`config.mk`:
```
export PLATFORM = ihp-sg13g2
export DESIGN_NAME = qpu_exu_wbck_arb
export DESIGN_NICKNAME = d
export VERILOG_FILES = /design/src/rtl/qpu_exu_wbck_arb_pkg.sv /design/src/rtl/qpu_exu_wbck_arb_prio_fsm.sv /design/src/rtl/qpu_exu_wbck_arb.sv
export SDC_FILE = /design/constraint.sdc
export NUM_CORES = 1
export LEC_CHECK = 0
export BUFFER_PORTS_ARGS = -buffer_cell sg13g2_buf_2
export CORE_MARGIN = 18
export CORE_UTILIZATION = 31
export DETAILED_ROUTE_END_ITERATION = 12
export HOLD_SLACK_MARGIN = 0.1
export SYNTH_ARGS = -nofsm -noshare
export SYNTH_HDL_FRONTEND = slang
export SYNTH_SLANG_ARGS = --single-unit
```
`constraint.sdc`:
```
create_clock -name clk -period 0.8 [get_ports clk]
set_input_delay 0.04 -clock clk [delete_from_list [all_inputs] [get_ports clk]]
set_output_delay 0.04 -clock clk [all_outputs]
set_load 0.01 [all_outputs]
```
`src/rtl/qpu_exu_wbck_arb_pkg.sv`:
```
// Shared defaults, priority-state encoding and a small helper for the
// QPU writeback arbiter.
package qpu_exu_wbck_arb_pkg;

  localparam int XLEN_DEF       = 32;
  localparam int RFIDX_W_DEF    = 5;
  localparam int QUBIT_NUM_DEF  = 8;
  localparam int STARVE_MAX_DEF = 4;

  // Wide enough for any STARVE_MAX in 1..15
  localparam int STARVE_W = 4;

  typedef enum logic {
    ALU_PRI = 1'b0,
    LNG_PRI = 1'b1
  } prioState_e;

  // Saturating increment of the starvation counter
  function automatic logic [STARVE_W-1:0] satInc(input logic [STARVE_W-1:0] cnt,
                                                 input logic [STARVE_W-1:0] maxVal);
    if (cnt >= maxVal) begin
      return maxVal;
    end
    return cnt + STARVE_W'(1);
  endfunction

endpackage

```
`src/rtl/qpu_exu_wbck_arb_prio_fsm.sv`:
```
// Priority FSM for the shared regfile write port. Picks the winner between
// the ALU and a regfile-writing long-pipe result, and flips priority to the
// long pipe once the ALU has won STARVE_MAX conflicts in a row.
module qpu_wbck_prio_fsm
  import qpu_exu_wbck_arb_pkg::*;
#(
  parameter int STARVE_MAX = STARVE_MAX_DEF
) (
  input  logic clk,
  input  logic rst_n,
  input  logic aluReq_i,
  input  logic lngReq_i,
  output logic aluGnt_o,
  output logic lngGnt_o
);

  localparam logic [STARVE_W-1:0] STARVE_LIM = STARVE_W'(STARVE_MAX);

  prioState_e          state_q;
  prioState_e          state_d;
  logic [STARVE_W-1:0] starveCnt_q;
  logic [STARVE_W-1:0] starveCnt_d;
  logic                conflict;
  logic                aluGnt;
  logic                lngGnt;

  assign conflict = aluReq_i & lngReq_i;

  // Holds the current priority state; reset is synchronous and active-high
  always_ff @(posedge clk) begin
    if (rst_n) begin
      state_q <= ALU_PRI;
    end else begin
      state_q <= state_d;
    end
  end

  // Moves to long-pipe priority the cycle the counter reaches its limit,
  // so the long pipe wins the very next conflict
  always_comb begin
    state_d = state_q;
    case (state_q)
      ALU_PRI: if (starveCnt_d == STARVE_LIM) state_d = LNG_PRI;
      LNG_PRI: if (lngGnt) state_d = ALU_PRI;
      default: state_d = ALU_PRI;
    endcase
  end

  // Grants: a lone requester always wins, a conflict goes by priority state
  always_comb begin
    aluGnt = 1'b0;
    lngGnt = 1'b0;
    if (conflict) begin
      aluGnt = (state_q == ALU_PRI);
      lngGnt = (state_q == LNG_PRI);
    end else begin
      aluGnt = aluReq_i;
      lngGnt = lngReq_i;
    end
  end

  // Counts conflicts the ALU wins; any long-pipe grant clears it
  always_comb begin
    starveCnt_d = starveCnt_q;
    if (conflict && aluGnt) begin
      starveCnt_d = satInc(starveCnt_q, STARVE_LIM);
    end else if (lngGnt) begin
      starveCnt_d = '0;
    end
  end

  // Starvation counter register
  always_ff @(posedge clk) begin
    if (rst_n) begin
      starveCnt_q <= '0;
    end else begin
      starveCnt_q <= starveCnt_d;
    end
  end

  assign aluGnt_o = aluGnt;
  assign lngGnt_o = lngGnt;

endmodule

```
`src/rtl/qpu_exu_wbck_arb.sv`:
```
// Writeback arbiter and retire sequencer for the QPU execution unit.
// Shares the regfile write port between ALU and long pipe, retires OITF
// entries in order, and writes measurement results into the qubit-result
// file while retiring the measure-FIFO head.
// Optional build macro QPU_WBCK_ERR_EN adds a sticky wbck_err output.
module qpu_exu_wbck_arb
  import qpu_exu_wbck_arb_pkg::*;
#(
  parameter int XLEN       = XLEN_DEF,
  parameter int RFIDX_W    = RFIDX_W_DEF,
  parameter int QUBIT_NUM  = QUBIT_NUM_DEF,
  parameter int STARVE_MAX = STARVE_MAX_DEF
) (
  input  logic                 clk,
  input  logic                 rst_n,
  input  logic                 alu_wbck_i_valid,
  output logic                 alu_wbck_i_ready,
  input  logic [XLEN-1:0]      alu_wbck_i_wdat,
  input  logic [RFIDX_W-1:0]   alu_wbck_i_rdidx,
  input  logic                 lng_wbck_i_valid,
  output logic                 lng_wbck_i_ready,
  input  logic [XLEN-1:0]      lng_wbck_i_wdat,
  input  logic [RFIDX_W-1:0]   oitf_ret_rdidx,
  input  logic                 oitf_ret_rdwen,
  input  logic                 oitf_empty,
  output logic                 oitf_ret_cl_ena,
  input  logic                 mcu_res_valid,
  output logic                 mcu_res_ready,
  input  logic [QUBIT_NUM-1:0] mcu_res_data,
  input  logic [QUBIT_NUM-1:0] moitf_ret_mf,
  input  logic                 moitf_empty,
  output logic                 oitf_ret_qf_ena,
  output logic                 rf_wbck_ena,
  output logic [RFIDX_W-1:0]   rf_wbck_rdidx,
  output logic [XLEN-1:0]      rf_wbck_wdat,
  output logic                 qr_wbck_ena,
  output logic [QUBIT_NUM-1:0] qr_wbck_mask,
  output logic [QUBIT_NUM-1:0] qr_wbck_data
`ifdef QPU_WBCK_ERR_EN
  ,
  output logic                 wbck_err
`endif
);

  logic lngOk;
  logic lngNowr;
  logic lngWrReq;
  logic aluGnt;
  logic lngWrGnt;
  logic aluAcc;
  logic lngWrAcc;
  logic lngNowrAcc;
  logic mcuAcc;

  logic                 rfEna_q;
  logic                 rfEna_d;
  logic [RFIDX_W-1:0]   rfIdx_q;
  logic [RFIDX_W-1:0]   rfIdx_d;
  logic [XLEN-1:0]      rfDat_q;
  logic [XLEN-1:0]      rfDat_d;
  logic                 qrEna_q;
  logic                 qrEna_d;
  logic [QUBIT_NUM-1:0] qrMask_q;
  logic [QUBIT_NUM-1:0] qrMask_d;
  logic [QUBIT_NUM-1:0] qrDat_q;
  logic [QUBIT_NUM-1:0] qrDat_d;

  // A long-pipe result only counts when the OITF actually holds its entry
  assign lngOk    = lng_wbck_i_valid & ~oitf_empty;
  assign lngNowr  = lngOk & ~oitf_ret_rdwen;
  assign lngWrReq = lngOk & oitf_ret_rdwen;

  qpu_wbck_prio_fsm #(
    .STARVE_MAX(STARVE_MAX)
  ) u_prio_fsm (
    .clk      (clk),
    .rst_n    (rst_n),
    .aluReq_i (alu_wbck_i_valid),
    .lngReq_i (lngWrReq),
    .aluGnt_o (aluGnt),
    .lngGnt_o (lngWrGnt)
  );

  // Handshakes are suppressed while reset is held so nothing retires then
  always_comb begin
    aluAcc     = aluGnt & ~rst_n;
    lngWrAcc   = lngWrGnt & ~rst_n;
    lngNowrAcc = lngNowr & ~rst_n;
    mcuAcc     = mcu_res_valid & ~moitf_empty & ~rst_n;
  end

  assign alu_wbck_i_ready = aluAcc;
  assign lng_wbck_i_ready = lngWrAcc | lngNowrAcc;
  assign oitf_ret_cl_ena  = lngWrAcc | lngNowrAcc;
  assign mcu_res_ready    = ~moitf_empty & ~rst_n;
  assign oitf_ret_qf_ena  = mcuAcc;

  // Selects the regfile write for next cycle from whichever source won
  always_comb begin
    rfEna_d = aluAcc | lngWrAcc;
    rfIdx_d = rfIdx_q;
    rfDat_d = rfDat_q;
    if (aluAcc) begin
      rfIdx_d = alu_wbck_i_rdidx;
      rfDat_d = alu_wbck_i_wdat;
    end else if (lngWrAcc) begin
      rfIdx_d = oitf_ret_rdidx;
      rfDat_d = lng_wbck_i_wdat;
    end
  end

  // Registered regfile write port; reset drops any pending write
  always_ff @(posedge clk) begin
    if (rst_n) begin
      rfEna_q <= 1'b0;
      rfIdx_q <= '0;
      rfDat_q <= '0;
    end else begin
      rfEna_q <= rfEna_d;
      rfIdx_q <= rfIdx_d;
      rfDat_q <= rfDat_d;
    end
  end

  // Captures the measurement result masked by the FIFO head's qubit set
  always_comb begin
    qrEna_d  = mcuAcc;
    qrMask_d = qrMask_q;
    qrDat_d  = qrDat_q;
    if (mcuAcc) begin
      qrMask_d = moitf_ret_mf;
      qrDat_d  = mcu_res_data & moitf_ret_mf;
    end
  end

  // One-entry result buffer feeding the qubit-result file
  always_ff @(posedge clk) begin
    if (rst_n) begin
      qrEna_q  <= 1'b0;
      qrMask_q <= '0;
      qrDat_q  <= '0;
    end else begin
      qrEna_q  <= qrEna_d;
      qrMask_q <= qrMask_d;
      qrDat_q  <= qrDat_d;
    end
  end

  assign rf_wbck_ena   = rfEna_q;
  assign rf_wbck_rdidx = rfIdx_q;
  assign rf_wbck_wdat  = rfDat_q;
  assign qr_wbck_ena   = qrEna_q;
  assign qr_wbck_mask  = qrMask_q;
  assign qr_wbck_data  = qrDat_q;

`ifdef QPU_WBCK_ERR_EN
  logic errSet;
  logic err_q;

  assign errSet = (lng_wbck_i_valid & oitf_empty)
                | (mcu_res_valid & moitf_empty)
                | (oitf_ret_cl_ena & oitf_empty);

  // Sticky protocol-error flag, cleared only by reset
  always_ff @(posedge clk) begin
    if (rst_n) begin
      err_q <= 1'b0;
    end else if (errSet) begin
      err_q <= 1'b1;
    end
  end

  assign wbck_err = err_q;
`endif

endmodule

```
==> results of run 1 <==
## repair_timing
item                                    4_1_cts  5_1_grt
resized for setup                            41       13
endpoints found under the setup margin       42       47
endpoints found under the hold margin        58       18
pin swaps                                    35       18
setup buffers                                14        3
hold buffers                                 97        7
## cell families after synthesis
family,share of synthesized area (%)
and+or+nand+nor,25.66
other,0.1321
buffers and inverters,6.275
DFF,53.50
muxes,0.6605
AOI/OAI and AO/OA,13.77
## cells in the mapped netlist
library cell	n
a21oi_1	21
nor2b_1	4
tiehi	1
nor2b_2	2
or2_1	1
nand3b_1	2
nand2_1	25
buf_8	2
dfrbpq_1	60
nand2b_1	3
inv_1	4
nor2_2	1
a221oi_1	37
mux2_1	2
nor3_1	39
inv_2	1
o21ai_1	2
buf_1	15
buf_2	8
nand3_1	8
a22oi_1	1
and2_1	38
buf_4	6
nor2_1	40
nor4_1	2
nand2_2	1
## critical path, cell delays in order, from the launching register on
cell	delay [ns]
dfrbpq_2	0.19
inv_2	0.03
buf_1	0.06
or2_2	0.17
buf_8	0.10
buf_1	0.07
a221oi_1	0.21
nor3_2	0.06
## state kept, by name (all words and copies together), names as in the netlist
register and count:
rf_wbck_wdat 32, qr_wbck_data 8, qr_wbck_mask 8, rf_wbck_rdidx 5, u_prio_fsm.starveCnt_q 4, qr_wbck_ena 1
rf_wbck_ena 1, u_prio_fsm.state_q 1
## final timing paths
| kind | end |
|---|---|
| setup / recovery | rf_wbck_wdat[4] |
| hold / removal | qr_wbck_mask[5] |
| setup reg to reg | rf_wbck_wdat[4] |
| hold reg to reg | qr_wbck_data[4] |
## layout make-up
cell class	count	area, sq um
inverter	5	47.17
timing repair buffer	344	4322
sequential	60	2941
multi-input combinational	229	2270
tie	60	435.5
fill	836	6597
clock inverter	4	21.77
clock buffer	17	391.9
## power groups by stage
stage | registers [W] | logic [W] | clock network [W]
2_1_floorplan | 0.00437 | 0.000333 | 0
3_3_place_gp | 0.00435 | 0.000846 | 0
3_5_place_dp | 0.00435 | 0.000860 | 0
4_1_cts | 0.00432 | 0.00120 | 0.00248
5_1_grt | 0.00433 | 0.00135 | 0.00263
6_report | 0.00432 | 0.00125 | 0.00242
## stage by stage
step | instances | TNS (ns)
6_report | 719 | -6.332
5_1_grt | 719 | -9.005
4_1_cts | 718 | -6.601
3_5_place_dp | 586 | -11.76
3_3_place_gp | 584 | -8.003
2_1_floorplan | 385 | -0.9121
## layer usage
metal	track usage, %	vias up
Metal2	26.54	1742
Metal1	-	1928
Metal5	0	-
Metal3	11.01	167
Metal4	0.8931	0
## cells in the final DEF, fill, tap and decap left out, types with 3 or more instances in the layout
cell type        n
buf_2          169
dlygate4sd3_1  104
tiehi           60
dfrbpq_1        59
buf_8           43
nor2_1          40
and2_1          38
nor3_1          38
a221oi_1        37
buf_1           34
nand2_1         24
a21oi_1         18
buf_4            9
nand3_1          8
inv_1            6
nor2b_2          5
a21oi_2          3
==> flow_metrics.py, run 1 <==
metrics = {
    "pwr": {
        "clkPwrFrac_pct": 30.3,
        "swShare_pct": 18.16,
        "switching_power_w": 0.001449,
        "p_leak_nw": 519.0,
        "ir_drop_v": 0.007417,
        "seqPwrFrac_pct": 54.1,
        "p_total_w": 0.007981,
        "power_frac_comb_pct": 15.7,
        "intPower_w": 0.006531,
        "p_per_area_nw_per_um2": 765.2,
    },
    "setup_path": {
        "crit_fanout": 5,
        "start_kind": "flip-flop",
        "path_class": "reg -> reg",
        "critPathLaunch": "u_prio_fsm.state_q",
        "reg2reg_slack_ns": -0.22,
        "r2r_start": "u_prio_fsm.state_q",
        "cp_data_required_time_ns": 1.01,
        "r2r_cells": 7,
        "crit_path_end_kind": "flip-flop",
        "crit_arrival_ns": 1.23,
    },
    "final_layout": {
        "fin_util_pct": 61.25,
        "diodes": 0,
        "nets": 815,
        "design_area_sq_um": 10430,
        "drive_gt1_share_pct": 33.80,
        "area_growth_pct": 89.83,
    },
    "synth": {
        "synth_top_cell_by_area": "dfrbpq_1",
        "ys_types": 26,
        "ys_warn_count": 1,
        "syn-cell-area_sq_um": 5494,
        "syn_inst": 326,
        "ys_ff_latch": 60,
        "yosysTopAreaCellShare_pct": 53.50,
        "netlist_top_cells_area": "dfrbpq_1 54%, a221oi_1 9.8%, nor3_1 6.4%",
        "synth-seq-area-share_pct": 53.50,
        "syn_avg_cell_area_sq_um": 16.85,
    },
    "sta": {
        "max_clock_freq_ghz": 0.9757,
        "setup_viol": 46,
        "hold_viol_final": 0,
        "finalMaxSlewViolations": 0,
        "setup_ws_ns": -0.2249,
        "drv_fanout": 1,
        "relSlewSlack_pct": 90.97,
        "rsz0062_at_grt": "yes",
        "tightest_slew_ns": 0.2264,
        "skew_ns": 0.003862,
        "fin_crit_sh_pct": 128.1,
        "holdWs_ns": 0.06907,
        "fin_crit_ns": 1.025,
    },
    "floorplanning": {
        "dieArea_sq_um": 28600,
        "core_sq_um": 17030,
        "die_y_um": 169.1,
        "tapCellCount": 0,
        "row_count": 34,
        "start_util_pct": 32.27,
        "ios": 158,
        "dieWidth_um": 169.1,
    },
    "clock_tree": {
        "clock-sinks": 60,
        "clkTransAtPathRegs_ns": 0.03,
        "clock_latency_ns": 0.33,
        "cts_made_buffers": 17,
        "htree_levels": 4,
        "clock-root-buffer": "buf_4",
        "cts_buffer_depth": 2,
        "cts_tree": "built",
    },
    "global_route": {
        "grt.overflow.total": 0,
        "grt_antenna_before_repair": 0,
        "grt_pass1_vias": 3841,
        "grt_pass1_wl_mm": 28.61,
        "grt_max_degree": 17,
        "track_usage_pct": 9.104,
    },
    "routing": {
        "drc": 0,
        "dr_wl_metal4_mm": 1.407,
        "num_vias": 3837,
        "firstDrtPassIters": 5,
        "wirelength_metal2_mm": 11.07,
        "wl_metal3_mm": 6.495,
        "routedWlPerCell_um": 26.39,
        "route.top_layer_used": "Metal4",
        "drtIter0Drc": 327,
        "ant_nets": 0,
        "wl_mm": 18.97,
        "viasPerCell": 5.337,
    },
    "outcome": {
        "run_status": "finished, violations left",
        "violations": "max-fanout violations, negative setup slack",
    },
    "run": {
        "drv_cap": 0,
    },
    "worst_hold_path": {
        "hp-start": "mcu_res_valid",
        "hp-class": "in -> reg",
        "min_path_cells": 6,
    },
    "placed_design": {
        "hpwl_mm": 12.81,
        "portBuffers": 157,
        "dp_slack_ns": -0.3992,
        "place_congestion": 0.4957,
        "dpl-instance-area_sq_um": 7909,
    },
}
(Power assumes the default switching activity.)
==> run 2, diff against run 1 <==
- BUFFER_PORTS_ARGS: -buffer_cell sg13g2_buf_2 -> default
- DONT_BUFFER_PORTS: default -> 1
- SETUP_SLACK_MARGIN: default -> 0.05
- clock period: 0.8 -> 1 ns (I/O delays scaled with it)
==> run 2 against run 1 <==
  * Clock power shrank 20%
  * Die area is the same
  * Cell area shrank 19%
  * Worst hold slack gained 0.035 ns
  * Global-route usage shrank 2.4 points
  * The run ends with max-fanout violations unresolved
  * Critical endpoint is now rf_wbck_wdat[15]
  * Sequential power shrank 19%
  * Sequential share of layout area grew 6.5 points
  * Critical path depth is the same
  * First-iteration DRC count shrank 45%
  * Clock skew is essentially flat
==> flow_metrics.py, run 2 (synthesis gave the netlist of run 1 again) <==
metrics = {
    "outcome": {
        "run_status": "finished, violations left",
        "violations": "max-fanout violations",
    },
    "sta": {
        "max_clock_freq_ghz": 1.056,
        "drv_fanout": 2,
        "skew_ns": 0.003889,
        "fin_crit_sh_pct": 94.69,
        "relSlewSlack_pct": 92.64,
        "setup_ws_ns": 0.05315,
        "fin_crit_ns": 0.9469,
        "finalMaxSlewViolations": 0,
        "final.setup.tns_ns": 0,
        "hold_viol_final": 0,
        "tightest_slew_ns": 0.1844,
        "holdWs_ns": 0.1044,
        "setup_viol": 0,
        "rsz0062_at_grt": "yes",
    },
    "final_layout": {
        "multi_input_area_sq_um": 2230,
        "largest_reg_flops": 32,
        "area_growth_pct": 54.43,
        "diodes": 0,
        "fin_util_pct": 49.83,
        "final_common_cell": "dlygate4sd3_1",
        "nets": 622,
        "seqCellArea_sq_um": 2943,
        "drive_gt1_share_pct": 12.55,
        "fillers": 961,
        "final_cell_mix": "96 x dlygate4sd3_1, 60 x tiehi, 58 x dfrbpq_1",
    },
    "clock_tree": {
        "cts_tree": "built",
        "clock_latency_ns": 0.33,
        "cts_buffer_depth": 2,
        "clock-root-buffer": "buf_4",
        "clkTransAtPathRegs_ns": 0.03,
        "htree_levels": 4,
        "clock-sinks": 60,
        "cts_made_buffers": 17,
    },
    "setup_path": {
        "timing.rr.end": "rf_wbck_wdat[15]",
        "start_kind": "flip-flop",
        "critPathMaxStageDelay_ns": 0.19,
        "cp_data_required_time_ns": 1.18,
        "crit_path_end_kind": "flip-flop",
        "crit_path_frequent_cell": "buf_8",
        "slowest_stage": "dfrbpq_2",
        "cp_top_family": "buffers and inverters",
        "path_buf_inv": 4,
        "r2r_cells": 7,
        "crit_arrival_ns": 1.13,
        "path_class": "reg -> reg",
        "cp.depth": 7,
        "crit_chain": "inv_2, o21ai_1, buf_2, buf_8, buf_8, a221oi_1, nor3_1",
        "reg2reg_slack_ns": 0.05,
        "r2r_start": "u_prio_fsm.state_q",
        "critPathLaunch": "u_prio_fsm.state_q",
        "crit_fanout": 8,
    },
    "placed_design": {
        "dp_slack_ns": -0.09655,
        "hpwl_mm": 11.08,
        "place_congestion": 0.5304,
        "portBuffers": 0,
    },
    "routing": {
        "wl_mm": 16.48,
        "drtIter0Drc": 181,
        "drc": 0,
        "viasPerCell": 5.897,
        "ant_nets": 0,
        "routedWlPerCell_um": 31.33,
        "num_vias": 3102,
        "firstDrtPassIters": 5,
    },
    "run": {
        "drv_cap": 0,
    },
    "floorplanning": {
        "ios": 158,
        "core_sq_um": 17030,
        "start_util_pct": 32.27,
        "row_count": 34,
        "tapCellCount": 0,
        "dieArea_sq_um": 28600,
        "dieWidth_um": 169.1,
        "die_y_um": 169.1,
    },
    "worst_hold_path": {
        "min_to": "rf_wbck_wdat[23]",
        "min_path_cells": 5,
        "hp-class": "in -> reg",
        "hp-start": "rst_n",
    },
    "pwr": {
        "p_leak_nw": 604.5,
        "ir_drop_v": 0.008517,
        "p_per_area_nw_per_um2": 717.4,
    },
    "global_route": {
        "track_usage_pct": 6.733,
        "grt_antenna_before_repair": 0,
        "grt_pass1_vias": 2737,
        "grt.overflow.total": 0,
        "grt_pass1_wl_mm": 20.82,
        "grt_max_degree": 63,
    },
}
[run 2: cell count changes in the layout (fill, tap and decap cells not counted), moves of 4 or more]
cell	change
buf_8	-6
dlygate4sd3_1	-8
buf_1	-14
buf_2	-161
buf_4	-4
[run 2: per-layer routing]
| layer | vias to the layer above | GRT usage (%) | wire (um) |
|---|---|---|---|
| Metal1 | 1539 | - | - |
| Metal2 | 1452 | 16.97 | 9084 |
| Metal3 | 109 | 10.68 | 6607 |
| Metal4 | 2 | 0 | 781 |
| Metal5 | - | 0 | 3 |
[run 2: final cells by class]
type | count | share of cell area, %
clock buffer | 17 | 4.619
clock inverter | 4 | 0.2566
inverter | 5 | 0.3849
multi-input combinational | 229 | 26.28
sequential | 60 | 34.69
tie | 60 | 5.133
timing repair buffer | 151 | 28.64
[run 2: repair_timing]
action / CTS / global route
setup buffers: 4 / 5
endpoints found under the setup margin: 35 / 44
cloned: 0 / 0
pin swaps: 11 / 54
resized for setup: 9 / 19
hold buffers: 18 / 79
endpoints found under the hold margin: 60 / 42
[run 2: stage by stage]
| step | std cells | instance area [sq um] | power [W] |
|---|---|---|---|
| after global placement | 401 | 6214 | 0.003882 |
| final | 526 | 8484 | 0.006086 |
| after global routing | 526 | 8484 | 0.006336 |
| after floorplan | 385 | 5922 | 0.003763 |
| after detailed placement | 401 | 6214 | 0.003893 |
| after CTS | 443 | 7005 | 0.005883 |
[run 2: worst reg2reg max path, stage delays in order, from the launching register on]
cell and delay (ns):
dfrbpq_2 0.19, inv_2 0.03, o21ai_1 0.08, buf_2 0.13, buf_8 0.11, buf_8 0.08
a221oi_1 0.07, nor3_1 0.12
[run 2: worst max-delay path by stage]
stage,slack [ns],endpoint
final,0.05,rf_wbck_wdat[15]
after global routing,-0.02,rf_wbck_wdat[15]
after CTS,0.04,alu_wbck_i_ready
after detailed placement,-0.1,rf_wbck_wdat[8]
after global placement,-0.06,rf_wbck_wdat[30]
after floorplan,0.13,rf_wbck_wdat[16]
[run 2: where the power goes]
part           internal, W  total [W]  switching [W]
combinational     0.000390   0.000649       0.000259
clock              0.00121    0.00193       0.000717
sequential         0.00341    0.00351      0.0000998
==> run 3, diff against run 2 <==
- CORE_ASPECT_RATIO: default -> 1.75
==> run 3 against run 2 <==
  * The flow finishes with violations (negative hold slack, max-fanout violations, negative setup slack)
  * First-iteration DRC count down 24%
  * Sequential power about the same
  * Largest power group unchanged
  * Global-route usage up 0.18 points
  * Wire length up 1.5%
  * Die area up 1.3%
==> flow_metrics.py, run 3 (synthesis gave the netlist of run 1 again) <==
metrics = {
    "outcome": {
        "run_status": "finished, violations left",
        "violations": "negative hold slack, max-fanout violations, negative setup slack",
    },
    "setup_path": {
        "timing.rr.end": "rf_wbck_wdat[4]",
        "path_buf_inv": 4,
        "path_class": "reg -> reg",
        "crit_arrival_ns": 1.16,
        "crit_fanout": 6,
        "crit_path_end_kind": "flip-flop",
        "cp_top_family": "buffers and inverters",
        "r2r_cells": 7,
        "cp_data_required_time_ns": 1.15,
        "start_kind": "flip-flop",
        "crit_chain": "inv_2, o21ai_1, buf_8, buf_8, buf_8, a221oi_1, nor3_1",
        "slowest_stage": "dfrbpq_1",
        "reg2reg_slack_ns": -0.01,
        "r2r_start": "u_prio_fsm.state_q",
        "critPathMaxStageDelay_ns": 0.18,
        "crit_path_frequent_cell": "buf_8",
    },
    "routing": {
        "wirelength_metal2_mm": 8.711,
        "routedWlPerCell_um": 31.98,
        "drc": 0,
        "drtIter0Drc": 137,
        "num_vias": 3126,
        "viasPerCell": 5.977,
        "ant_nets": 0,
        "wl_metal3_mm": 7.603,
        "dr_wl_metal4_um": 413,
        "wl_mm": 16.73,
        "firstDrtPassIters": 4,
    },
    "sta": {
        "setup_ws_ns": -0.01214,
        "drv_fanout": 2,
        "hold_viol_final": 1,
        "holdWs_ns": -0.05341,
        "tightest_slew_ns": 0.1896,
        "fin_crit_sh_pct": 101.2,
        "finalMaxSlewViolations": 0,
        "fin_crit_ns": 1.012,
        "rsz0062_at_grt": "yes",
        "skew_ns": 0.004005,
        "max_clock_freq_ghz": 0.9880,
        "relSlewSlack_pct": 92.44,
        "setup_viol": 1,
    },
    "final_layout": {
        "final_cells": 523,
        "final_cell_mix": "95 x dlygate4sd3_1, 60 x dfrbpq_1, 60 x tiehi",
        "design_area_sq_um": 8778,
        "multi_input_area_sq_um": 2235,
        "drive_gt1_share_pct": 11.28,
        "seqCellArea_sq_um": 2939,
        "area_growth_pct": 59.78,
        "fillers": 941,
        "diodes": 0,
        "largest_reg_flops": 32,
        "nets": 619,
        "final_common_cell": "dlygate4sd3_1",
    },
    "global_route": {
        "grt_pass1_wl_mm": 21.43,
        "grt_max_degree": 63,
        "grt_antenna_before_repair": 0,
        "grt.overflow.total": 0,
        "track_usage_pct": 6.914,
        "grt_pass1_vias": 2814,
    },
    "floorplanning": {
        "dieArea_sq_um": 28980,
        "start_util_pct": 31.50,
        "core_sq_um": 17440,
        "row_count": 46,
        "tapCellCount": 0,
        "die_y_um": 212.1,
        "ios": 158,
        "dieWidth_um": 136.6,
    },
    "clock_tree": {
        "htree_levels": 4,
        "cts_buffer_depth": 2,
        "cts_made_buffers": 17,
        "clock-root-buffer": "buf_8",
        "cts_tree": "built",
        "clock_latency_ns": 0.29,
        "clkTransAtPathRegs_ns": 0.03,
        "clock-sinks": 60,
    },
    "pwr": {
        "p_total_w": 0.007468,
        "ir_drop_v": 0.005648,
        "p_leak_nw": 628.0,
        "p_per_area_nw_per_um2": 850.8,
    },
    "worst_hold_path": {
        "hp-class": "in -> reg",
        "min_to": "rf_wbck_wdat[21]",
        "hp-start": "lng_wbck_i_wdat[21]",
        "min_path_cells": 2,
    },
    "placed_design": {
        "dpl-instance-area_sq_um": 6056,
        "portBuffers": 0,
        "dp_cells": 399,
        "hpwl_mm": 11.47,
        "place_congestion": 0.5911,
    },
    "run": {
        "drv_cap": 0,
    },
}
## run 3: routing by layer
layer | GRT usage, % | share of wire (%) | up-vias
Metal1 | - | - | 1539
Metal2 | 16.26 | 52 | 1496
Metal3 | 11.51 | 45 | 91
Metal4 | 0.2957 | 2.5 | 0
Metal5 | 0 | 0 | -
## run 3: cell type report
class	count	area share, %
Timing Repair Buffer	148	26.81
Sequential cell	60	33.48
Clock inverter	4	0.2480
Multi-Input combinational cell	229	25.47
Clock buffer	17	8.537
Inverter	5	0.4961
Tie cell	60	4.961
## run 3: worst max path at each step
stage | startpoint | end | slack [ns] | cells after the start
2_1_floorplan | oitf_empty | rf_wbck_wdat[16] | 0.13 | 7
3_3_place_gp | oitf_empty | rf_wbck_rdidx[0] | 0.01 | 7
3_5_place_dp | oitf_empty | rf_wbck_wdat[21] | -0.06 | 7
4_1_cts | u_prio_fsm.state_q | rf_wbck_wdat[11] | 0.02 | 7
5_1_grt | u_prio_fsm.state_q | rf_wbck_wdat[4] | -0.09 | 7
6_report | u_prio_fsm.state_q | rf_wbck_wdat[4] | -0.01 | 7
## run 3: worst reg2reg max path, stage delays in order (launching register included)
cell,delay (ns)
dfrbpq_1,0.18
inv_2,0.03
o21ai_1,0.14
buf_8,0.14
buf_8,0.09
buf_8,0.07
a221oi_1,0.08
nor3_1,0.13
## run 3: report_power, final
part	switching, W	internal (W)
logic	0.000257	0.000379
clock network	0.000918	0.00240
registers	0.000102	0.00341
total	0.00128	0.00619
## run 3: timing repair
| action | in CTS | in global routing |
|---|---|---|
| pin swaps | 15 | 43 |
| endpoints found under the hold margin | 59 | 42 |
| endpoints found under the setup margin | 21 | 51 |
| setup buffers | 6 | 3 |
| hold buffers | 17 | 80 |
| resized for setup | 11 | 20 |
## run 3: metrics by stage
step | TNS [ns] | utilization [%] | setup slack, ns
after CTS | 0 | 41.57 | 0.02108
after floorplan | 0 | - | 0.1324
final | -0.01214 | 50.32 | -0.01214
after detailed placement | -0.6187 | 34.72 | -0.06160
after global routing | -0.5745 | 50.32 | -0.08592
after global placement | 0 | 34.72 | 0.01246
